`config.mk`:
```
export PLATFORM = asap7
export DESIGN_NAME = mem_access_ctrl
export DESIGN_NICKNAME = d
export VERILOG_FILES = /design/src/rtl/mem_access_ctrl.sv
export SDC_FILE = /design/constraint.sdc
export NUM_CORES = 1
export LEC_CHECK = 0
export ABC_AREA = 1
export ABC_CLOCK_PERIOD_IN_PS = 450
export BUFFER_PORTS_ARGS = -buffer_cell BUFx4_ASAP7_75t_R
export CAP_MARGIN = 5
export CORE_MARGIN = 1.5
export CORE_UTILIZATION = 30
export CORNER = BC
export CTS_BUF_LIST = BUFx4_ASAP7_75t_R BUFx8_ASAP7_75t_R
export CTS_CLUSTER_DIAMETER = 50
export DETAILED_ROUTE_END_ITERATION = 8
export PLACE_DENSITY = 0.61
export SYNTH_ARGS = -nofsm -noshare
export SYNTH_HDL_FRONTEND = slang
export SYNTH_SLANG_ARGS = --single-unit
```
`constraint.sdc`:
```
# times in ps, capacitances in fF
create_clock -name CLK -period 450 [get_ports CLK]
set_input_delay 67.5 -clock CLK [delete_from_list [all_inputs] [get_ports CLK]]
set_output_delay 67.5 -clock CLK [all_outputs]
set_load 2 [all_outputs]
```
`src/rtl/mem_access_ctrl.sv`:
```
// Memory-stage sequencer: issues one dcache access per memory instruction, stalls the
// pipeline until dhit, and holds the per-core LR/SC reservation.
module mem_access_ctrl #(
   parameter int CNT_W = 16
) (
   input  logic             CLK,
   input  logic             nRST,
   input  logic             req_valid,
   input  logic             req_ren,
   input  logic             req_wen,
   input  logic             req_atomic,
   input  logic             req_halt,
   input  logic [31:0]      req_addr,
   input  logic [31:0]      req_store,
   input  logic             latch_adv,
   input  logic             dhit,
   input  logic [31:0]      dmemload,
   input  logic             snoop_inval,
   input  logic [31:0]      snoop_addr,
   output logic             dmemREN,
   output logic             dmemWEN,
   output logic [31:0]      dmemaddr,
   output logic [31:0]      dmemstore,
   output logic [31:0]      load_data,
   output logic             sc_fail,
   output logic             mem_stall,
   output logic             memwb_flush,
   output logic             link_valid,
   output logic [31:0]      link_addr,
   output logic [CNT_W-1:0] stall_cycles
);

   typedef enum logic [1:0] {IDLE, WAIT, DONE} state_t;

   state_t             state_reg, state_next;
   logic               link_valid_reg, link_valid_next;
   logic [31:0]        link_addr_reg, link_addr_next;
   logic [31:0]        load_data_reg, load_data_next;
   logic               sc_fail_reg, sc_fail_next;
   logic [CNT_W-1:0]   stall_cnt_reg, stall_cnt_next;

   logic mem_op, is_lr, is_sc, sc_bad, complete, sc_now;
   logic unused_bits;

   assign unused_bits = ^snoop_addr[1:0];
   assign mem_op = req_valid & (req_ren | req_wen) & ~req_halt;
   assign is_lr  = req_atomic & req_ren;
   assign is_sc  = req_atomic & req_wen;
   assign sc_bad = is_sc & ~(link_valid_reg & (link_addr_reg[31:2] == req_addr[31:2]));

   // Address/data pass straight through but are forced low while reset is asserted.
   assign dmemaddr  = nRST ? req_addr  : 32'h0;
   assign dmemstore = nRST ? req_store : 32'h0;

   assign link_valid   = link_valid_reg;
   assign link_addr    = link_addr_reg;
   assign stall_cycles = stall_cnt_reg;

   always_comb begin
      state_next  = state_reg;
      dmemREN     = 1'b0;
      dmemWEN     = 1'b0;
      mem_stall   = 1'b0;
      memwb_flush = 1'b0;
      complete    = 1'b0;
      sc_now      = 1'b0;
      sc_fail     = 1'b0;
      load_data   = load_data_reg;
      case (state_reg)
         IDLE: begin
            if (mem_op) begin
               dmemREN = req_ren & ~sc_bad;
               dmemWEN = req_wen & ~sc_bad;
               if (dhit || sc_bad) begin
                  complete = 1'b1;
                  sc_now   = sc_bad;
               end else begin
                  mem_stall   = 1'b1;
                  memwb_flush = 1'b1;
                  state_next  = WAIT;
               end
            end
         end
         WAIT: begin
            dmemREN = req_ren;
            dmemWEN = req_wen;
            if (dhit) begin
               complete = 1'b1;
            end else begin
               mem_stall   = 1'b1;
               memwb_flush = 1'b1;
            end
         end
         DONE: begin
            memwb_flush = 1'b1;
            sc_fail     = sc_fail_reg;
            if (latch_adv) state_next = IDLE;
         end
         default: state_next = IDLE;
      endcase
      if (complete) begin
         load_data  = dmemload;
         sc_fail    = sc_now;
         state_next = latch_adv ? IDLE : DONE;
      end
      // Requests must drop the moment reset asserts, not at the next edge.
      if (!nRST) begin
         dmemREN     = 1'b0;
         dmemWEN     = 1'b0;
         mem_stall   = 1'b0;
         memwb_flush = 1'b0;
         sc_fail     = 1'b0;
         load_data   = 32'h0;
      end
   end

   always_comb begin
      link_valid_next = link_valid_reg;
      link_addr_next  = link_addr_reg;
      load_data_next  = complete ? dmemload : load_data_reg;
      sc_fail_next    = complete ? sc_now : sc_fail_reg;
      stall_cnt_next  = stall_cnt_reg;
      if (mem_stall && stall_cnt_reg != {CNT_W{1'b1}})
         stall_cnt_next = stall_cnt_reg + CNT_W'(1);
      if (complete) begin
         if (is_sc) begin
            link_valid_next = 1'b0;
         end else if (is_lr) begin
            link_valid_next = 1'b1;
            link_addr_next  = req_addr;
         end else if (req_wen && req_addr[31:2] == link_addr_reg[31:2]) begin
            link_valid_next = 1'b0;
         end
      end
      // A snoop beats everything, including an LR to the snooped word completing now.
      if (snoop_inval && ((snoop_addr[31:2] == link_addr_reg[31:2]) ||
                          (complete && is_lr && snoop_addr[31:2] == req_addr[31:2])))
         link_valid_next = 1'b0;
      if (req_valid && req_halt)
         link_valid_next = 1'b0;
   end

   always_ff @(posedge CLK or negedge nRST) begin
      if (!nRST) begin
         state_reg      <= IDLE;
         link_valid_reg <= 1'b0;
         link_addr_reg  <= 32'h0;
         load_data_reg  <= 32'h0;
         sc_fail_reg    <= 1'b0;
         stall_cnt_reg  <= '0;
      end else begin
         state_reg      <= state_next;
         link_valid_reg <= link_valid_next;
         link_addr_reg  <= link_addr_next;
         load_data_reg  <= load_data_next;
         sc_fail_reg    <= sc_fail_next;
         stall_cnt_reg  <= stall_cnt_next;
      end
   end

endmodule

```
==> Yosys cells after proc, flatten, opt, wreduce, memory -nomap -nowiden <==
Cells that the tools add are included.
Widths: inputs -> output; s select.
{ "classes": {"bitwise_logic": 13, "n_mux": 39, "n_addsub": 1, "eq_ne": 11, "n_reduce_logical": 14} }
{ "op_table": {"columns": ["cell", "count"], "rows": [
  ["$mux 32", 4],
  ["$eq 30x30->1", 4],
  ["$mux 1", 24],
  ["$add 16x1->16 const B", 1],
  ["$ne 16x16->1 const B", 1],
  ["$mux 2", 5],
  ["$ne 3x3->1 const B", 3],
  ["$and 1x1->1", 8],
  ["$pmux 1 s2", 4],
  ["$logic_and 1x1->1", 6],
  ["$pmux 2 s3", 1],
  ["$reduce_bool 5->1", 1],
  ["$not 1->1", 4],
  ["$reduce_and 4->1", 1],
  ["$pmux 1 s3", 1],
  ["$reduce_and 3->1", 1],
  ["$reduce_bool 3->1", 1],
  ["$eq 2x1->1 const B", 1],
  ["$eq 2x2->1 const B", 1],
  ["$logic_not 2->1", 1],
  ["$logic_or 1x1->1", 2],
  ["$ne 2x2->1 const B", 1],
  ["$reduce_and 2->1", 1],
  ["$or 1x1->1", 1]
]} }
{ "totals": {"input_bits": 138, "out_inout_bits": 150, "register_bits": 84, "word_cells": 84} }

==> Longest topological paths before layout <==
Gate-level depths: netlist of the first run.
{ "logic_depth": {"depth_word": 14, "mapped_depth": 13, "depth_no_buf": 11} }

==> Worst setup path after synthesis of the first run <==
OpenSTA, ideal clock, no wires.
{ "synth_path": {"path_type": "input -> output", "start": "input port req_addr[17]", "end": "output port load_data[0]", "n_path_buf": 2, "required_time_ps": 382.5, "stages": 13, "setup_slack_ps": 141.7, "arrival_ps": 240.8, "cell_sequence": "XOR2x2 > NAND2x1 > NOR2x1 > NAND2x1 > NOR2x1 > NAND2x1 > OAI21x1 > OAI21x1 > BUFx6f > BUFx12f > NAND2x2 > OAI21x1 > AND2x4"} }
{ "synth_via": {"elab_chain_cells": 10} }
{ "synth_lines": {"columns": ["element", "line", "text"], "rows": [
  ["start: declaration", "13", "input logic [31:0] req_addr,"],
  ["$eq 30x30->1", "49", "assign sc_bad = is_sc & ~(link_valid_reg & (link_addr_reg[31:2] == req_addr[31:2]));"],
  ["$and 1x1->1", "49", null],
  ["$not 1->1", "49", null],
  ["$and 1x1->1", "49", null],
  ["$logic_or 1x1->1", "74", "if (dhit || sc_bad) begin"],
  ["$mux 1", "74", null],
  ["$mux 1", "71", "if (mem_op) begin"],
  ["$pmux 1 s2", "69", "case (state_reg)"],
  ["$mux 32", null, null],
  ["$mux 32", "107", "if (!nRST) begin"],
  ["end: declaration", "24", "output logic [31:0] load_data,"]
]} }
Every way passes these cells.

==> Worst setup path in the final report of the first run <==
{ "layout_path": {"start": "register link_addr_reg[20] (netlist: link_addr[20])", "end": "output port load_data[19]"} }
{ "layout_via": {"elab_chain_cells": 10} }
{ "layout_lines": {"columns": ["element", "line", "text"], "rows": [
  ["start: declaration", "37", "logic [31:0] link_addr_reg, link_addr_next;"],
  ["start signal: assignment", "154", "link_addr_reg <= link_addr_next;"],
  ["$eq 30x30->1", "49", null],
  ["$and 1x1->1", "49", null],
  ["$not 1->1", "49", null],
  ["$and 1x1->1", "49", null],
  ["$logic_or 1x1->1", "74", null],
  ["$mux 1", "74", null],
  ["$mux 1", "71", null],
  ["$pmux 1 s2", "69", null],
  ["$mux 32", null, null],
  ["$mux 32", "107", null]
]} }
Every way passes these cells.

==> reports/qor.txt, run 1 <==
total grt overflow - 0
crit-path max FO - 19
FF+latch count, synth - 84
core area - 320 um^2
Worst Path Required - 383 ps
largest net degree at the start of global routing - 52
Post-Syn Area per Cell - 0.142 um^2
net load switching power - 438 uW
ANT nets after route - 0
post-synth top area share - 0.328
synth warn - 1
TritonRoute pass-1 iters - 4
global-route wire length before repair - 3870 um
DR WL/cell - 2.19 um
gr usage total - 0.0711
final setup vio count - 0
RSZ-0062 raised after global routing - no
max-slew violations - 0
Filler Cells Inserted - 1,638
Setup Fix Bufs, Post-CTS - 0
area of the multi-input gates - 58.4 um^2
Period minus WS final - 409 ps
Area Growth Syn to Fin - 36.5%
asr flop ratio synth - 1.00
Num CTS Buffers - 9
run status - finished, final reports clean
Placement Setup Slack - 58.7 ps
final hold slack - 22.5 ps
worst hold path class - in2async
number of diodes - 0
CTS tree - done
Leakage - 82.2 nW
vias in the first global route - 6,858
Critical path buffers and inverters - 2
Final nets - 1,184
critical path class - reg2out
Initial DRC Count - 94
Switching Fraction - 0.365
reg-to-reg slack, setup - 90 ps
Area contributors post-synth - DFFASRHQNx1 33%, XOR2x2 11%, OAI21x1 7.4%, AND2x2 6.7%, NAND2x2 5.4%
Fin. Hold Viols - 0
die extent in x - 21 um
port buffer count - 285
most common cell after layout, fill and taps aside - BUFx4
pwr dens - 9050 nW/um^2
CP cell instances - XOR2x2 > NAND2x1 > NOR2x1 > NAND2x1 > NOR2x1 > NAND2x1 > OAI21x1 > OAI21x1 > BUFx3 > NAND2x2 > OAI21x1 > AND2x4 > BUFx4
startpoint types - flop
Die Area - 441 um^2
Comb power frac - 0.536
# DRC - 0
Crit. End Element - output pin
synthesized netlist cell count - 686
Synth area leader - DFFASRHQNx1
gpl congestion - 0.537
share of layout cells above drive strength 1 - 0.536
Max clock buf depth - 2
routed vias/inst - 6.04
sequential share of power - 0.327
Pint - 763 uW
setup TNS - 0 ps
clk slew on worst S/H paths - 22 ps
Synth Flop Type - DFFASRHQNx1
Sequential Area - 31.8 um^2
WL final - 2590 um
Yosys cell types - 38
# hold bufs at CTS - 0
most frequent cells in the layout - 294 x BUFx4, 84 x DFFASRHQNx1, 84 x TIEHIx1, 74 x AND2x2, 71 x INVx1
cell family with most CP delay - simple AND/OR/NAND/NOR gates
critical path arrival - 342 ps
slowest CP cell - DFFASRHQNx1
Vias - 7,129
Initial Util - 0.303
Max-Cap Viols - 0
Clock Latency Late Sink - 51 ps
final core utilization - 0.414
Worst Tran Pin Value - 171 ps
Clk network pwr share - 0.137
setup ws final - 40.7 ps
Final period util - 0.909
Fmax achieved - 2440 MHz
chip height - 21 um
HPWL Detailed - 2160 um
sequential area share after synthesis - 0.328
Root Driver - BUFx4
CTS Sinks - 84
CP peak stage delay - 52 ps
Worst Skew - 4.89 ps
Netlist Area Pre-Place - 97.2 um^2
relative slew slack - 0.465
post-cts resize count - 0
Max VDD drop - 1.74 mV
H-tree levels - 3
# IOs - 288
FP Rows - 66
-- synthesized netlist by cell type, drive strengths merged (7+ instances only) --
library cell / instances
NAND2: 75
AND3: 27
INV: 76
AND2: 104
OAI21: 62
XNOR2: 16
NOR2: 54
DFFASRHQN: 84
XOR2: 74
AOI21: 8
BUF: 30
AO21: 39
NAND3: 7
-- path summary, 6_finish.rpt --
kind / startpoint / endpoint / depth (start not counted)
worst max-delay path: link_addr[20] / load_data[19] / 13
worst min-delay path: nRST / link_addr[17] / 1
worst max register to register: link_addr[20] / link_addr[0] / 12
worst min register to register: load_data_reg[15] / load_data_reg[15] / 1
max in group asynchronous: nRST / load_data_reg[2] / 2
min in group CLK: dhit / state_reg[0] / 2
-- worst register-to-register path: stages (launching register included) --
cell and delay, ps:
DFFASRHQNx1 52, XOR2x2 29, NAND2x1 7, NOR2x1 12, NAND2x1 10, NOR2x1 12, NAND2x1 10, OAI21x1 17
OAI21x1 19, BUFx3 35, NAND2x2 64, BUFx3 63, AO21x1 14
-- through the flow --
stage	total power, mW	area (um^2)	std cells
finish	1.20	133	1181
global route	1.25	133	1181
global placement	1.05	131	1167
CTS	1.22	133	1181
detailed placement	1.05	131	1167
floorplan	0.831	101	769
-- power groups by stage --
stage | clock (mW) | combinational (mW) | sequential, mW
6_report | 0.165 | 0.643 | 0.392
5_1_grt | 0.180 | 0.673 | 0.397
4_1_cts | 0.173 | 0.651 | 0.393
3_5_place_dp | 0 | 0.650 | 0.400
3_3_place_gp | 0 | 0.648 | 0.399
2_1_floorplan | 0 | 0.436 | 0.395
-- metal layers --
layer,wire [um],part of all wire,global-route usage
M2,954,0.37,0.150
M3,1110,0.43,0.129
M4,357,0.14,0.0443
M5,161,0.062,0.0281
M6,0,0,0
M7,0,0,0
-- logic make-up (layout without fill, tap and decap cells) --
family,count (synthesis),after routing,synth area share
AO/OA/AOI/OAI,120,120,0.135
other,1,84,0.000450
XOR/XNOR,90,90,0.149
AND/OR/NAND/NOR,285,285,0.316
flip-flops,84,84,0.328
buffers and inverters,106,386,0.0714
-- cell type report --
type	count	area share
Inverter	76	0.0257
Clock inverter	4	0.00242
Tap cell	132	0.0290
Multi-Input combinational cell	495	0.440
Timing Repair Buffer	296	0.227
Tie cell	84	0.0277
Sequential cell	84	0.240
Clock buffer	10	0.00824
Power figures use the tool's default switching activity.
==> run 2, diff against run 1 <==
--- a/config.mk
+++ b/config.mk
@@ -8,3 +8,3 @@
 export ABC_AREA = 1
-export ABC_CLOCK_PERIOD_IN_PS = 450
+export ABC_CLOCK_PERIOD_IN_PS = 440
 export BUFFER_PORTS_ARGS = -buffer_cell BUFx4_ASAP7_75t_R
==> constraint.sdc (replaced) <==
# times in ps, capacitances in fF
create_clock -name CLK -period 440 [get_ports CLK]
set_input_delay 66 -clock CLK [delete_from_list [all_inputs] [get_ports CLK]]
set_output_delay 66 -clock CLK [all_outputs]
set_load 10 [all_outputs]
==> run 2 against run 1 <==
  * Die area unchanged
  * Via count down 0.11%
  * Sequential share of layout area down 0.089 points
  * Flip-flop and latch count unchanged
  * Setup slack worse by 8.9 ps
  * Routed wire length up 2.0%
  * Sequential power up 3%
  * Combinational power up 36%
  * Cell area up 0.37%
  * Clock skew down 0.88 ps
  * Power up 21%
  * Critical path type unchanged
==> reports/qor.txt, run 2 (synthesis results as in run 1) <==
vias in the first global route - 6,961 (was 6,858)
Root Driver - BUFx4 (unchanged)
most frequent cells in the layout - 294 x BUFx4, 84 x DFFASRHQNx1, 84 x TIEHIx1, 74 x AND2x2, 71 x INVx1 (unchanged)
Setup Fix Bufs, Post-CTS - 0 (unchanged)
Final nets - 1,187 (was 1,184)
Worst Skew - 4.01 ps (was 4.89 ps)
H-tree levels - 3 (unchanged)
core area - 320 um^2 (unchanged)
share of layout cells above drive strength 1 - 0.537 (was 0.536)
DR WL/cell - 2.23 um (was 2.19 um)
gr usage total - 0.0721 (was 0.0711)
HPWL Detailed - 2190 um (was 2160 um)
number of diodes - 0 (unchanged)
Crit. End Element - output pin (unchanged)
gpl congestion - 0.544 (was 0.537)
Fmax achieved - 2450 MHz
port buffer count - 285 (unchanged)
Max VDD drop - 2.72 mV (was 1.74 mV)
crit-path max FO - 12 (was 19)
Max clock buf depth - 2 (unchanged)
worst hold path class - in2reg (was in2async)
CTS Sinks - 84 (unchanged)
Num CTS Buffers - 9 (unchanged)
Clock Latency Late Sink - 50 ps (was 51 ps)
Die Area - 441 um^2 (unchanged)
setup TNS - 0 ps (unchanged)
run status - finished, final reports clean (unchanged)
Leakage - 82.8 nW (was 82.2 nW)
max-slew violations - 0 (unchanged)
FP Rows - 66 (unchanged)
WL final - 2640 um (was 2590 um)
Area Growth Syn to Fin - 37.0% (was 36.5%)
reg-to-reg slack, setup - 107 ps (was 90 ps)
post-cts resize count - 0 (unchanged)
chip height - 21 um (unchanged)
# IOs - 288 (unchanged)
Max-Cap Viols - 0 (unchanged)
final instance area - 133 um^2 (about the same)
largest net degree at the start of global routing - 54 (was 52)
relative slew slack - 0.578 (was 0.465)
Initial DRC Count - 124 (was 94)
final setup vio count - 0 (unchanged)
most common cell after layout, fill and taps aside - BUFx4 (unchanged)
critical path class - reg2out (unchanged)
RSZ-0062 raised after global routing - no (unchanged)
die extent in x - 21 um (unchanged)
Cell Area, Placed - 132 um^2 (was 131 um^2)
Fin. Hold Viols - 0 (unchanged)
routed vias/inst - 6.01 (was 6.04)
Period minus WS final - 408 ps
global-route wire length before repair - 3940 um (was 3870 um)
final hold slack - 27.8 ps (was 22.5 ps)
total grt overflow - 0 (unchanged)
Vias - 7,121 (was 7,129)
ANT nets after route - 0 (unchanged)
Worst Path Required - 374 ps (was 383 ps)
startpoint types - flop (unchanged)
Initial Util - 0.303 (unchanged)
TritonRoute pass-1 iters - 4 (unchanged)
Final period util - 0.928
final core utilization - 0.416 (was 0.414)
pwr dens - 10,900 nW/um^2 (was 9050 nW/um^2)
Worst Tran Pin Value - 135 ps (was 171 ps)
# DRC - 0 (unchanged)
Total Power - 1.45 mW (was 1.20 mW)
critical path arrival - 342 ps (about the same)
# hold bufs at CTS - 0 (unchanged)
clk slew on worst S/H paths - 21 ps (was 22 ps)
CTS tree - done (unchanged)
-- run 2: area by class of cell --
type | count | area, um^2
well taps | 132 | 3.85
multi-input cells | 495 | 58.4
clock buffers | 10 | 1.09
repair buffers | 299 | 30.6
tie cells | 84 | 3.67
inverters | 76 | 3.41
fillers | 1617 | 187
clock inverters | 4 | 0.321
flip-flops and latches | 84 | 31.8
-- run 2: worst paths after layout --
check,startpoint,end,cells after the start
max,link_addr[19],load_data[25],13
min,dhit,state_reg[0],2
max reg2reg,link_addr[19],link_addr[10],13
min reg2reg,load_data_reg[15],load_data_reg[15],1
max in group asynchronous,nRST,link_addr[6],3
min in group asynchronous,nRST,link_addr[25],1
-- run 2: power breakdown --
group	internal [mW]	total [mW]	switching (mW)	leakage [nW]
Clock	0.0647	0.171	0.107	1.07
Sequential	0.338	0.402	0.0641	9.25
Combinational	0.383	0.877	0.494	72.4
Total	0.786	1.45	0.665	82.8
-- run 2: stage by stage --
| step | setup WS, ps | cells |
|---|---|---|
| 4_1_cts | 26.7 | 1184 |
| 2_1_floorplan | 124 | 769 |
| 5_1_grt | 13.5 | 1184 |
| 3_5_place_dp | 51.8 | 1170 |
| 6_report | 31.8 | 1184 |
| 3_3_place_gp | 52.2 | 1170 |
-- run 2: worst max-delay path, stage by stage (launching register included) --
cell	delay [ps]
DFFASRHQNx1	52
XOR2x2	26
NAND2x1	9
NOR2x1	14
NAND2x1	14
NOR2x1	13
NAND2x1	13
OAI21x1	14
OAI21x1	30
BUFx3	37
NAND2x2	9
OAI21x1	9
AND2x4	15
BUFx4	24
-- run 2: metal layers --
layer,track usage,vias up,wire length [um]
M1,-,2775,-
M4,0.0433,136,353
M7,0,-,0
M3,0.135,426,1160
M6,0,0,0
M2,0.152,3782,983
M5,0.0250,2,140
==> run 3, diff against run 2 <==
--- a/config.mk
+++ b/config.mk
@@ -8,3 +8,3 @@
 export ABC_AREA = 1
-export ABC_CLOCK_PERIOD_IN_PS = 440
+export ABC_CLOCK_PERIOD_IN_PS = 490
 export BUFFER_PORTS_ARGS = -buffer_cell BUFx4_ASAP7_75t_R
==> constraint.sdc (replaced) <==
# times in ps, capacitances in fF
create_clock -name CLK -period 490 [get_ports CLK]
set_input_delay 24.5 -clock CLK [delete_from_list [all_inputs] [get_ports CLK]]
set_output_delay 24.5 -clock CLK [all_outputs]
set_load 10 [all_outputs]
==> run 3 against run 2 <==
  * Register-to-register slack improved by 23 ps
  * Global-route usage rose by 0.14 points
  * Largest cell class unchanged
  * Critical path type unchanged
  * Largest power group unchanged
  * Sequential share of layout area is 0.50 points lower
  * Flip-flop and latch count did not move
==> reports/qor.txt, run 3 (synthesis results as in run 1) <==
Initial DRC Count - 132 (was 124)
r2r startpoint - link_addr[20] (was link_addr[19])
Crit. End Element - output pin (unchanged)
Placement Setup Slack - 119 ps (was 51.8 ps)
vias in the first global route - 7,208 (was 6,961)
Initial Util - 0.303 (unchanged)
total grt overflow - 0 (unchanged)
relative slew slack - 0.0791 (was 0.578)
worst hold stages - 3 (was 2)
clk slew on worst S/H paths - 23 ps (was 21 ps)
setup ws final - 25.5 ps (was 31.8 ps)
M4 routed WL - 362 um (was 353 um)
CTS Sinks - 84 (unchanged)
# hold bufs at CTS - 47 (was 0)
largest net degree at the start of global routing - 74 (was 54)
share of layout cells above drive strength 1 - 0.555 (was 0.537)
RSZ-0062 raised after global routing - no (unchanged)
max-slew violations - 0 (unchanged)
Worst Path Required - 466 ps (was 374 ps)
gr usage total - 0.0736 (was 0.0721)
Die Area - 441 um^2 (unchanged)
hold wc startpoint - req_addr[21] (was dhit)
critical path class - reg2out (unchanged)
Worst Skew - 4.81 ps (was 4.01 ps)
M3 wire length - 1210 um (was 1160 um)
Final period util - 0.948
# DRC - 0 (unchanged)
DR WL/cell - 2.20 um (was 2.23 um)
Critical R2R Capture - link_addr[0] (was link_addr[10])
CTS tree - done (unchanged)
worst hold endpoint - link_addr[21] (was state_reg[0])
ANT nets after route - 0 (unchanged)
pwr dens - 9680 nW/um^2 (was 10,900 nW/um^2)
port buffer count - 285 (unchanged)
# IOs - 288 (unchanged)
Leakage - 84.1 nW (was 82.8 nW)
final setup vio count - 0 (unchanged)
Num CTS Buffers - 9 (unchanged)
setup TNS - 0 ps (unchanged)
post-cts resize count - 0 (unchanged)
Clock Latency Late Sink - 51 ps (was 50 ps)
Worst Tran Pin Value - 295 ps (was 135 ps)
H-tree levels - 3 (unchanged)
core area - 320 um^2 (unchanged)
most frequent cells in the layout - 294 x BUFx4, 84 x DFFASRHQNx1, 84 x TIEHIx1, 74 x AND2x2, 71 x INVx1 (unchanged)
Final nets - 1,229 (was 1,187)
gpl congestion - 0.538 (was 0.544)
chip height - 21 um (unchanged)
run status - finished, final reports clean (unchanged)
routed vias/inst - 6.09 (was 6.01)
Area Growth Syn to Fin - 39.9% (was 37.0%)
Worst R2R Path Depth - 11 (was 13)
WL final - 2690 um (was 2640 um)
Max VDD drop - 1.95 mV (was 2.72 mV)
Fmax achieved - 2150 MHz
Root Driver - BUFx4 (unchanged)
critical path arrival - 440 ps (was 342 ps)
Vias - 7,472 (was 7,121)
HPWL Detailed - 2170 um (was 2190 um)
worst hold path class - in2reg (unchanged)
most common cell after layout, fill and taps aside - BUFx4 (unchanged)
Max clock buf depth - 2 (unchanged)
Fin. Hold Viols - 0 (unchanged)
Period minus WS final - 464 ps
startpoint types - flop (unchanged)
TritonRoute pass-1 iters - 6 (was 4)
FP Rows - 66 (unchanged)
Routed M2 length - 1000 um (was 983 um)
number of diodes - 0 (unchanged)
die extent in x - 21 um (unchanged)
crit-path max FO - 64 (was 12)
global-route wire length before repair - 4020 um (was 3940 um)
Setup Fix Bufs, Post-CTS - 0 (unchanged)
Max-Cap Viols - 0 (unchanged)
reg-to-reg slack, setup - 130 ps (was 107 ps)
-- run 3: how the worst max path moves through the flow --
stage	start	end	slack (ps)
5_1_grt	link_addr[20]	load_data[18]	12
3_3_place_gp	link_addr[19]	load_data[14]	144
6_report	link_addr[20]	load_data[17]	26
3_5_place_dp	link_addr[19]	load_data[17]	119
4_1_cts	link_addr[4]	load_data[17]	58
2_1_floorplan	link_addr[17]	load_data[14]	231
-- run 3: metrics by stage --
stage	hold WS [ps]	instances	util	cell area, um^2	power, mW
final	2.31	1226	0.424	136	1.32
after global routing	0.0256	1226	0.424	136	1.36
after CTS	0.0297	1223	0.424	136	1.33
after detailed placement	37.0	1162	0.409	131	1.16
after global placement	36.4	1162	0.409	131	1.16
after floorplan	7.60	769	-	101	0.957
-- run 3: layout make-up --
type	count	area [um^2]
clock buffer	10	1.09
clock inverter	4	0.321
fill	1591	184
inverter	76	3.41
multi-input combinational	495	58.4
sequential	84	31.8
tap	132	3.85
tie	84	3.67
timing repair buffer	341	33.4
-- run 3: per-layer routing --
layer | global-route usage | part of all wire | up-vias
M2 | 0.161 | 0.37 | 4007
M3 | 0.138 | 0.45 | 460
M6 | 0 | 0 | 0
M1 | - | - | 2862
M7 | 0 | 0 | -
M4 | 0.0423 | 0.13 | 139
M5 | 0.0213 | 0.044 | 4
-- run 3: power by group --
part	switching, mW	internal [mW]
registers	0.0576	0.303
clock network	0.0971	0.0581
logic	0.445	0.355
-- run 3: critical path, stage by stage (launching register included) --
cell and delay (ps):
DFFASRHQNx1 52, XOR2x2 29, NAND2x1 7, NOR2x1 13
NAND2x1 10, NOR2x1 11, NAND2x1 10, OAI21x1 17
OAI21x1 18, BUFx6f 26, NAND2x2 36, OAI21x1 16
AND2x4 23, BUFx4 25
